`config.mk`:
```
export PLATFORM = ihp-sg13g2
export DESIGN_NAME = mipi_reg_wr_arb
export DESIGN_NICKNAME = d
export VERILOG_FILES = /design/src/rtl/mipi_reg_wr_arb.sv
export SDC_FILE = /design/constraint.sdc
export NUM_CORES = 1
export LEC_CHECK = 0
export BUFFER_PORTS_ARGS = -buffer_cell sg13g2_buf_2
export CORE_ASPECT_RATIO = 0.7
export CORE_UTILIZATION = 42
export CTS_BUF_LIST = sg13g2_buf_4 sg13g2_buf_8
export CTS_CLUSTER_DIAMETER = 150
export DETAILED_ROUTE_END_ITERATION = 7
export GPL_TIMING_DRIVEN = 0
export HOLD_SLACK_MARGIN = 0.08
export PLACE_DENSITY = 0.85
export RECOVER_POWER = 100
export SETUP_SLACK_MARGIN = 0.3
export SYNTH_ARGS = -nofsm -noshare
export SYNTH_HDL_FRONTEND = slang
export SYNTH_SLANG_ARGS = --single-unit
```
`constraint.sdc`:
```
create_clock -name aclk -period 1.7 [get_ports aclk]
set_input_delay 0.34 -clock aclk [delete_from_list [all_inputs] [get_ports aclk]]
set_output_delay 0.34 -clock aclk [all_outputs]
set_load 0.03 [all_outputs]
```
`src/rtl/mipi_reg_wr_arb.sv`:
```
// mipi_reg_wr_arb: arbitrates register writes from the host bus (req0) and the
// init sequencer (req1) onto a single-cycle write strobe to the MIPI register
// block, with a programmable idle gap after every issued write.
// Optional feature macro: MIPI_WR_ARB_ROUND_ROBIN_EN selects round-robin
// arbitration on simultaneous requests; default build is fixed priority (req0).
module mipi_reg_wr_arb #(
    parameter  int unsigned GAP_CYCLES = 1,
    localparam int unsigned AW = 32,
    localparam int unsigned DW = 32,
    localparam int unsigned CW = 16,
    localparam int unsigned GW = 4
) (
    input  logic          aclk,
    input  logic          areset,
    input  logic          req0_valid,
    input  logic [AW-1:0] req0_addr,
    input  logic [DW-1:0] req0_data,
    input  logic          req1_valid,
    input  logic [AW-1:0] req1_addr,
    input  logic [DW-1:0] req1_data,
    output logic          req0_ready,
    output logic          req1_ready,
    output logic          mem_wr_valid,
    output logic [AW-1:0] mem_wr_addr,
    output logic [DW-1:0] mem_wr_data,
    output logic          grant_id,
    output logic          busy,
    output logic [CW-1:0] wr_count
);

    typedef enum logic [1:0] {
        ST_IDLE  = 2'd0,
        ST_ISSUE = 2'd1,
        ST_GAP   = 2'd2
    } state_e;

    state_e          state_q, state_d;
    logic [GW-1:0]   gap_cnt_q, gap_cnt_d;
    logic            mem_wr_valid_q, mem_wr_valid_d;
    logic            req0_ready_q, req0_ready_d;
    logic            req1_ready_q, req1_ready_d;
    logic [AW-1:0]   mem_wr_addr_q, mem_wr_addr_d;
    logic [DW-1:0]   mem_wr_data_q, mem_wr_data_d;
    logic            grant_id_q, grant_id_d;
    logic [CW-1:0]   wr_count_q, wr_count_d;
    logic            sel1_c;
`ifdef MIPI_WR_ARB_ROUND_ROBIN_EN
    logic            last_grant_q, last_grant_d;
`endif

    // Winner selection: req1 wins when alone, or on a tie when it is its turn
    always_comb begin
        sel1_c = 1'b0;
`ifdef MIPI_WR_ARB_ROUND_ROBIN_EN
        sel1_c = req1_valid && (!req0_valid || !last_grant_q);
`else
        sel1_c = req1_valid && !req0_valid;
`endif
    end

    // Next-state and registered-output logic
    always_comb begin
        state_d        = state_q;
        gap_cnt_d      = gap_cnt_q;
        mem_wr_valid_d = 1'b0;
        req0_ready_d   = 1'b0;
        req1_ready_d   = 1'b0;
        mem_wr_addr_d  = mem_wr_addr_q;
        mem_wr_data_d  = mem_wr_data_q;
        grant_id_d     = grant_id_q;
        wr_count_d     = wr_count_q;
`ifdef MIPI_WR_ARB_ROUND_ROBIN_EN
        last_grant_d   = last_grant_q;
`endif
        case (state_q)
            ST_IDLE: begin
                if (req0_valid || req1_valid) begin
                    state_d        = ST_ISSUE;
                    mem_wr_addr_d  = sel1_c ? req1_addr : req0_addr;
                    mem_wr_data_d  = sel1_c ? req1_data : req0_data;
                    grant_id_d     = sel1_c;
                    wr_count_d     = wr_count_q + CW'(1);
                    mem_wr_valid_d = 1'b1;
                    req0_ready_d   = !sel1_c;
                    req1_ready_d   = sel1_c;
`ifdef MIPI_WR_ARB_ROUND_ROBIN_EN
                    last_grant_d   = sel1_c;
`endif
                end
            end
            ST_ISSUE: begin
                if (GAP_CYCLES > 0) begin
                    state_d   = ST_GAP;
                    gap_cnt_d = GW'(GAP_CYCLES);
                end else begin
                    state_d   = ST_IDLE;
                end
            end
            ST_GAP: begin
                // Requests are ignored here; leave once the counter hits 1
                if (gap_cnt_q <= GW'(1)) begin
                    state_d   = ST_IDLE;
                    gap_cnt_d = '0;
                end else begin
                    gap_cnt_d = gap_cnt_q - GW'(1);
                end
            end
            default: begin
                state_d = ST_IDLE;
            end
        endcase
    end

    // State and output registers; reset wins over everything
    always_ff @(posedge aclk) begin
        if (areset) begin
            state_q        <= ST_IDLE;
            gap_cnt_q      <= '0;
            mem_wr_valid_q <= 1'b0;
            req0_ready_q   <= 1'b0;
            req1_ready_q   <= 1'b0;
            mem_wr_addr_q  <= '0;
            mem_wr_data_q  <= '0;
            grant_id_q     <= 1'b0;
            wr_count_q     <= '0;
`ifdef MIPI_WR_ARB_ROUND_ROBIN_EN
            last_grant_q   <= 1'b1;
`endif
        end else begin
            state_q        <= state_d;
            gap_cnt_q      <= gap_cnt_d;
            mem_wr_valid_q <= mem_wr_valid_d;
            req0_ready_q   <= req0_ready_d;
            req1_ready_q   <= req1_ready_d;
            mem_wr_addr_q  <= mem_wr_addr_d;
            mem_wr_data_q  <= mem_wr_data_d;
            grant_id_q     <= grant_id_d;
            wr_count_q     <= wr_count_d;
`ifdef MIPI_WR_ARB_ROUND_ROBIN_EN
            last_grant_q   <= last_grant_d;
`endif
        end
    end

    assign mem_wr_valid = mem_wr_valid_q;
    assign req0_ready   = req0_ready_q;
    assign req1_ready   = req1_ready_q;
    assign mem_wr_addr  = mem_wr_addr_q;
    assign mem_wr_data  = mem_wr_data_q;
    assign grant_id     = grant_id_q;
    assign busy         = (state_q != ST_IDLE);
    assign wr_count     = wr_count_q;

endmodule

```
== Word-level counts from Yosys, hierarchy flattened ==
Index checks and enable logic that the tools add are counted.

* Output and inout port bits: 85
* Input port bits: 132
* Bits in registers: 90

* Bitwise gates (word level): 2
* $add $sub $neg: 2
* Order comparisons: 1
* Multiplexer cells: 8
* Equal/unequal tests: 4
* Reduce and logical (&&, ||, !) cells: 11

{| class="wikitable"
|+ Operator list
! kind !! count
|-
| 2-to-1 mux 32 bit || 2
|-
| adder 16 x 1 -> 16 bit (second input constant) || 1
|-
| one-hot mux 4 bit (2 select lines) || 1
|-
| one-hot mux 2 bit (3 select lines) || 1
|-
| less-or-equal comparator 4 x 1 -> 1 bit (second input constant) || 1
|-
| 2-to-1 mux 2 bit || 2
|-
| 2-to-1 mux 4 bit || 1
|-
| inequality test 2 bit (second input constant) || 2
|-
| AND reduction 2 bit || 2
|-
| nonzero test 2 bit || 2
|-
| subtractor 4 x 1 -> 4 bit (second input constant) || 1
|-
| OR reduction 3 bit || 1
|-
| == test 2 x 1 -> 1 bit (second input constant) || 1
|-
| == test 2 bit (second input constant) || 1
|-
| logical NOT 1 bit || 2
|-
| logical NOT 2 bit || 1
|-
| NOT 1 bit || 2
|-
| OR reduction 2 bit || 1
|-
| logical AND 1 bit || 1
|-
| logical OR 1 bit || 1
|-
| 2-to-1 mux 1 bit || 1
|}

== Logic depth before layout (Yosys ltp) ==
Gate-level depths: netlist (run 1).

* Depth after elaboration: 3
* Depth in mapped cells: 8

== Least setup slack after synthesis (run 1) ==
Ideal clock, no wire load.

* Kind: input to register
* Start point: in req0_valid
* End point: reg wr_count_q[12] (netlist: wr_count[12])
* Library setup time: 0.117 ns
* Slack: 0.491 ns
* Buffers on the path: 2
* Data required time: 1.583 ns
* Data arrival time: 1.092 ns
* Stages on the path: 6
* Path through: or2_1 -> buf_1 -> nand4_1 -> buf_2 -> or4_1 -> nand2_1

* Longest elaborated chain between the ends: 2

{| class="wikitable"
|+ Ends and longest elaborated chain
! element !! RTL line !! text
|-
| from (decl) || 15 || <nowiki>input logic req0_valid,</nowiki>
|-
| logical OR 1 bit || 77 || <nowiki>if (req0_valid || req1_valid) begin</nowiki>
|-
| AND reduction 2 bit (no line) || -- ||
|-
| to (signal assigned) || 138 || <nowiki>wr_count_q <= wr_count_d;</nowiki>
|-
| to (decl) || 45 || <nowiki>logic [CW-1:0] wr_count_q, wr_count_d;</nowiki>
|}

Every way passes these cells.
A chain may end at the register's enable or synchronous reset.

== Worst setup path after layout (run 1) ==
* Start point: reg state_q[1]
* End point: reg wr_count_q[14] (netlist: wr_count[14])

* Longest elaborated chain between the ends: 2

{| class="wikitable"
|+ Ends and longest elaborated chain
! element !! RTL line !! text
|-
| from (decl) || 37 || <nowiki>state_e state_q, state_d;</nowiki>
|-
| from (signal assigned) || 130 || <nowiki>state_q <= state_d;</nowiki>
|-
| logical NOT 2 bit || 75 || <nowiki>case (state_q)</nowiki>
|-
| AND reduction 2 bit (no line) || -- ||
|}

Every way passes these cells.

==> results of run 1 <==
==> sequential cells by signal (all words and copies together), names as in the netlist <==
signal / count
mem_wr_addr: 32
mem_wr_data: 32
wr_count: 16
gap_cnt_q: 4
state_q: 2
grant_id: 1
mem_wr_valid: 1
req0_ready: 1
req1_ready: 1
==> synthesized netlist by cell type, types with 2 or more instances <==
library cell | instances | area share (%)
nand2_1 | 133 | 13
dfrbpq_1 | 90 | 60
a22oi_1 | 64 | 9.5
nor2_1 | 17 | 1.7
buf_1 | 13 | 1.3
buf_2 | 13 | 1.6
a21oi_1 | 10 | 1.2
o21ai_1 | 10 | 1.2
nand3_1 | 8 | 1.0
inv_1 | 7 | 0.52
nor3_1 | 6 | 0.75
nor2b_1 | 5 | 0.62
xor2_1 | 5 | 1.0
and2_1 | 4 | 0.50
or3_1 | 4 | 0.70
mux2_1 | 3 | 0.75
nand4_1 | 3 | 0.45
nor4_1 | 3 | 0.45
and4_1 | 2 | 0.40
nand3b_1 | 2 | 0.35
or2_1 | 2 | 0.25
==> layer usage <==
layer	GRT usage (%)	wire, um
Metal2	22.4	10800
Metal3	15.9	9280
Metal4	0.0941	481
Metal5	0	0
==> repair_timing <==
item                       4_1_cts  5_1_grt
pin swaps                        4       10
gates cloned                     0        0
setup endpoints to repair       75       64
hold endpoints to repair         0        0
gates resized for setup         30       44
setup buffers                   18        6
==> worst max-delay path, cell delays in order, from the launching register on <==
cell and delay, ns:
dfrbpq_1 0.17, buf_4 0.07, buf_1 0.07, nor2_1 0.08
buf_1 0.09, buf_1 0.14, buf_1 0.12, nand4_1 0.14
buf_1 0.15, nor3_1 0.15, mux2_1 0.20
==> power breakdown <==
group          switching, uW  internal (uW)
Sequential              54.3           3060
Clock                    524            738
Combinational            399            254
==> cell type report <==
| type | instances | area (um2) |
|---|---|---|
| fillers | 892 | 5720 |
| flip-flops and latches | 90 | 4410 |
| multi-input cells | 289 | 2610 |
| repair buffers | 267 | 2410 |
| tie cells | 90 | 653 |
| clock buffers | 17 | 401 |
| plain buffers | 27 | 327 |
| inverters | 8 | 49.0 |
| clock inverters | 6 | 32.7 |
==> cells by family after synthesis <==
family	after synthesis	synth area share, %
muxes	3	0.747
and+or+nand+nor	194	21.3
other	1	0.0996
xor gates and xnor gates	6	1.20
AOI/OAI and AO/OA	86	12.4
buffers and inverters	35	3.73
DFF	90	60.5
==> stage by stage <==
| stage | setup TNS (ns) | util (%) |
|---|---|---|
| 6_report | 0 | 65.6 |
| 2_1_floorplan | 0 | - |
| 4_1_cts | 0 | 64.7 |
| 5_1_grt | 0 | 65.6 |
| 3_5_place_dp | -6.33 | 60.6 |
| 3_3_place_gp | 0 | 59.6 |
==> worst paths after layout <==
kind	slack, ns	end	from	depth (start not counted)
worst min-delay path	0.28	mem_wr_addr[29]	mem_wr_addr[29]	2
worst min register to register	0.28	mem_wr_addr[29]	mem_wr_addr[29]	2
worst max-delay path	0.21	wr_count[14]	state_q[1]	10
worst max register to register	0.21	wr_count[14]	state_q[1]	10
==> impl_metrics.py, run 1 <==
metrics = {
    "run_status": {
        "status": "finished, violations left",
        "violations": "max-fanout violations",
    },
    "yosys": {
        "ys_types": 32,
        "netlist_instances": 415,
        "synth_ff_type": "dfrbpq_1",
        "avgSynthCellArea_um2": 17.6,
        "netlist_area_mm2": 0.00729,
        "yosys_register_bits": 90,
        "yosysWarnings": 1,
        "synth-seq-area-share_pct": 60.5,
    },
    "place": {
        "dpl.cell_count": 743,
        "place_area_mm2": 0.0101,
        "io_buffers": 216,
        "place.gp.congestion": 0.618,
        "dp.final_hpwl_um": 16600,
        "post-place-ws_ns": -0.217,
    },
    "floorplan": {
        "die_x_um": 192,
        "n_tap_cell": 0,
        "fp.dieArea_mm2": 0.0280,
        "io_pins": 217,
        "fp.dieH_um": 145,
        "coreArea_mm2": 0.0166,
        "rows": 28,
        "start_util_pct": 43.9,
    },
    "global_routing": {
        "grt_pass1_vias": 4376,
        "grtUsageTotal_pct": 9.47,
        "grt_first_pass_wirelength_um": 30200,
        "grt_max_degree": 17,
        "gr-total-overflow": 0,
        "antenna_found_initial": 0,
    },
    "timing": {
        "fin_ws_ns": 0.213,
        "fin_crit_ns": 1.49,
        "setup_viol": 0,
        "rsz0062_at_grt": "true",
        "hold_slack_ns": 0.279,
        "tightest_slew_ns": 0.308,
        "skew_ns": 0.00312,
        "slew_viol_final": 0,
        "fanout_violations": 1,
        "relSlewSlack_pct": 87.7,
        "fmax_ghz": 0.673,
        "hold_violations": 0,
        "timing.final.crit_share_pct": 87.5,
    },
    "power": {
        "p_leak_uw": 0.418,
        "powerDensity_mw_per_mm2": 462,
        "power_uw": 5030,
        "ir_drop_mv": 10.6,
    },
    "detailed_routing": {
        "viasPerCell": 5.16,
        "drt_pre_antenna_iters": 5,
        "drc_errors": 0,
        "detailroute.via_count": 4098,
        "first_iter_violations": 191,
        "wl_um": 20500,
        "post_drt_wl_per_cell_um": 25.9,
        "ant_nets": 0,
    },
    "clock_tree": {
        "clkLatencyLatePin_ns": 0.22,
        "cts_hold_buf": 0,
        "clockBufferDepth": 2,
        "cts.sinks": 90,
        "cts_tree": "done",
        "cts.clk_slew.worst_paths_ns": 0.03,
        "cts_root_buffer": "buf_8",
        "htree_levels": 4,
        "cts_buffers": 17,
    },
    "critical_path": {
        "cp_max_fo": 4,
        "crit_arrival_ns": 1.59,
        "worst_setup_path_start_kind": "flop",
        "cp_data_required_time_ns": 1.80,
        "cp-end-kind": "flop",
        "critical_path_class": "reg2reg",
    },
    "finish": {
        "final_cell_mix": "buf_2 (141), nand2_1 (133), buf_1 (130)",
        "antenna_cells": 0,
        "fin_area_mm2": 0.0109,
        "layout.cells.non_filler": 794,
        "drive_above_1_share_pct": 23.3,
        "synthToLayoutAreaGrowth_pct": 49.5,
        "mostFrequentLayoutCell": "buf_2",
        "nets": 922,
    },
    "job": {
        "max-cap-violations": 0,
    },
    "hold_path": {
        "worstHoldPathType": "reg2reg",
    },
}
(Power assumes the default switching activity.)
==> run 2, diff against run 1 <==
--- a/config.mk
+++ b/config.mk
@@ -13,7 +13,7 @@
 export DETAILED_ROUTE_END_ITERATION = 7
 export GPL_TIMING_DRIVEN = 0
 export HOLD_SLACK_MARGIN = 0.08
-export PLACE_DENSITY = 0.85
+export PLACE_DENSITY_LB_ADDON = 0.1
 export RECOVER_POWER = 100
 export SETUP_SLACK_MARGIN = 0.3
 export SYNTH_ARGS = -nofsm -noshare
==> run 2 against run 1 <==
Net effect: the flow still finishes with violations (max-fanout violations); die area unchanged; flip-flop and latch count unchanged; final cell count down 1.0%; utilization down 0.99 points; worst setup slack better by 0.049 ns; sequential power about the same; first-iteration DRC count down 24%; worst hold slack worse by 0.0019 ns; sequential share of layout area up 0.62 points; clock power about the same; critical endpoint is now wr_count[1].
==> impl_metrics.py, run 2 (same netlist as run 1, synthesis figures left out) <==
metrics = {
    "clock_tree": {
        "htree_levels": 4,
        "cts_hold_buf": 0,
        "clockBufferDepth": 2,
        "cts_root_buffer": "buf_8",
        "cts_buffers": 17,
        "clkLatencyLatePin_ns": 0.23,
        "cts.sinks": 90,
        "cts.clk_slew.worst_paths_ns": 0.03,
        "cts_tree": "done",
    },
    "critical_path": {
        "cp_data_required_time_ns": 1.80,
        "cp_max_fo": 8,
        "crit_arrival_ns": 1.54,
        "critical_path_class": "reg2reg",
        "cp-end-kind": "flop",
        "worst_setup_path_start_kind": "flop",
    },
    "detailed_routing": {
        "drc_errors": 0,
        "wl_um": 19800,
        "post_drt_wl_per_cell_um": 25.1,
        "detailroute.via_count": 4039,
        "first_iter_violations": 145,
        "drt_pre_antenna_iters": 4,
        "ant_nets": 0,
        "viasPerCell": 5.14,
    },
    "timing": {
        "fin_crit_ns": 1.44,
        "timing.final.crit_share_pct": 84.5,
        "relSlewSlack_pct": 90.1,
        "tightest_slew_ns": 0.248,
        "rsz0062_at_grt": "true",
        "slew_viol_final": 0,
        "fmax_ghz": 0.696,
        "hold_violations": 0,
        "setup_viol": 0,
        "skew_ns": 0.00370,
        "fanout_violations": 1,
    },
    "global_routing": {
        "grt_first_pass_wirelength_um": 29000,
        "grtUsageTotal_pct": 9.21,
        "grt_max_degree": 17,
        "grt_pass1_vias": 4277,
        "gr-total-overflow": 0,
        "antenna_found_initial": 0,
    },
    "floorplan": {
        "n_tap_cell": 0,
        "die_x_um": 192,
        "rows": 28,
        "start_util_pct": 43.9,
        "fp.dieArea_mm2": 0.0280,
        "fp.dieH_um": 145,
        "coreArea_mm2": 0.0166,
        "io_pins": 217,
    },
    "run_status": {
        "status": "finished, violations left",
        "violations": "max-fanout violations",
    },
    "job": {
        "max-cap-violations": 0,
    },
    "power": {
        "seq_power_share_pct": 62.2,
        "switching_share_pct": 19.2,
        "power_uw": 5010,
        "p_sw_uw": 961,
        "combinationalPowerShare_pct": 12.6,
        "powerDensity_mw_per_mm2": 467,
        "p_int_uw": 4050,
        "power_frac_clock_pct": 25.2,
        "p_leak_uw": 0.425,
        "ir_drop_mv": 9.76,
    },
    "place": {
        "dpl.cell_count": 747,
        "io_buffers": 216,
        "dp.final_hpwl_um": 16600,
        "place.gp.congestion": 0.595,
    },
    "finish": {
        "mostFrequentLayoutCell": "buf_2",
        "nets": 914,
        "drive_above_1_share_pct": 23.5,
        "synthToLayoutAreaGrowth_pct": 47.2,
        "antenna_cells": 0,
        "final_cell_mix": "buf_2 (144), nand2_1 (133), buf_1 (122)",
        "layout.cells.non_filler": 786,
    },
    "hold_path": {
        "worstHoldPathType": "reg2reg",
    },
}
[run 2: changes by cell type in the layout (fill, tap and decap cells not counted), sizes merged]
cell / delta
buf: -8
[run 2: layout make-up]
class                      instances  area [um2]
buffer                            27         263
sequential                        90        4410
fill                             893        5880
clock buffer                      17         401
multi-input combinational        289        2610
inverter                           8        45.4
clock inverter                     6        32.7
timing repair buffer             259        2320
tie                               90         653
[run 2: critical path, cell delays in order, from the launching register on]
cell and delay, ns:
dfrbpq_1 0.17, buf_1 0.08, buf_1 0.15, nor2_2 0.10, buf_8 0.10, buf_1 0.08, buf_1 0.07, buf_1 0.07
buf_1 0.07, buf_1 0.06, buf_1 0.06, buf_1 0.06, nand3_1 0.09, xor2_1 0.11, nor2_1 0.05
[run 2: path summary, 6_finish.rpt]
kind                                     start              to  slack, ns  depth (start not counted)
worst min-delay path            mem_wr_data[6]  mem_wr_data[6]       0.28                          2
worst min register to register  mem_wr_data[6]  mem_wr_data[6]       0.28                          2
worst max-delay path                state_q[1]     wr_count[1]       0.26                         14
worst max register to register      state_q[1]     wr_count[1]       0.26                         14
[run 2: timing repair]
action                     4_1_cts  5_1_grt
pin swaps                        4        8
setup buffers                    5       11
setup endpoints to repair       72       55
gates resized for setup         31       27
[run 2: power groups by stage]
stage	Combinational (uW)	Sequential (uW)	Clock, uW
floorplan	174	3270	0
global route	689	3130	1380
finish	632	3120	1260
CTS	636	3120	1300
global placement	586	3140	0
detailed placement	616	3140	0
[run 2: through the flow]
stage | instance area (um2) | TNS, ns | utilization (%) | hold WS, ns | setup WS [ns]
after floorplan | 7940 | 0 | - | 0.273 | 0.491
after global routing | 10700 | 0 | 64.6 | 0.282 | 0.102
after detailed placement | 10100 | -6.60 | 60.7 | 0.274 | -0.253
after CTS | 10700 | 0 | 64.3 | 0.282 | 0.298
after global placement | 9900 | 0 | 59.6 | 0.269 | 0.221
final | 10700 | 0 | 64.6 | 0.278 | 0.263
[run 2: routing by layer]
layer / share of wire [%] / routed length [um] / global-route usage, %
Metal2: 51 / 10000 / 21.3
Metal3: 47 / 9280 / 16.0
Metal4: 2.2 / 444 / 0
Metal5: 0.040 / 8 / 0
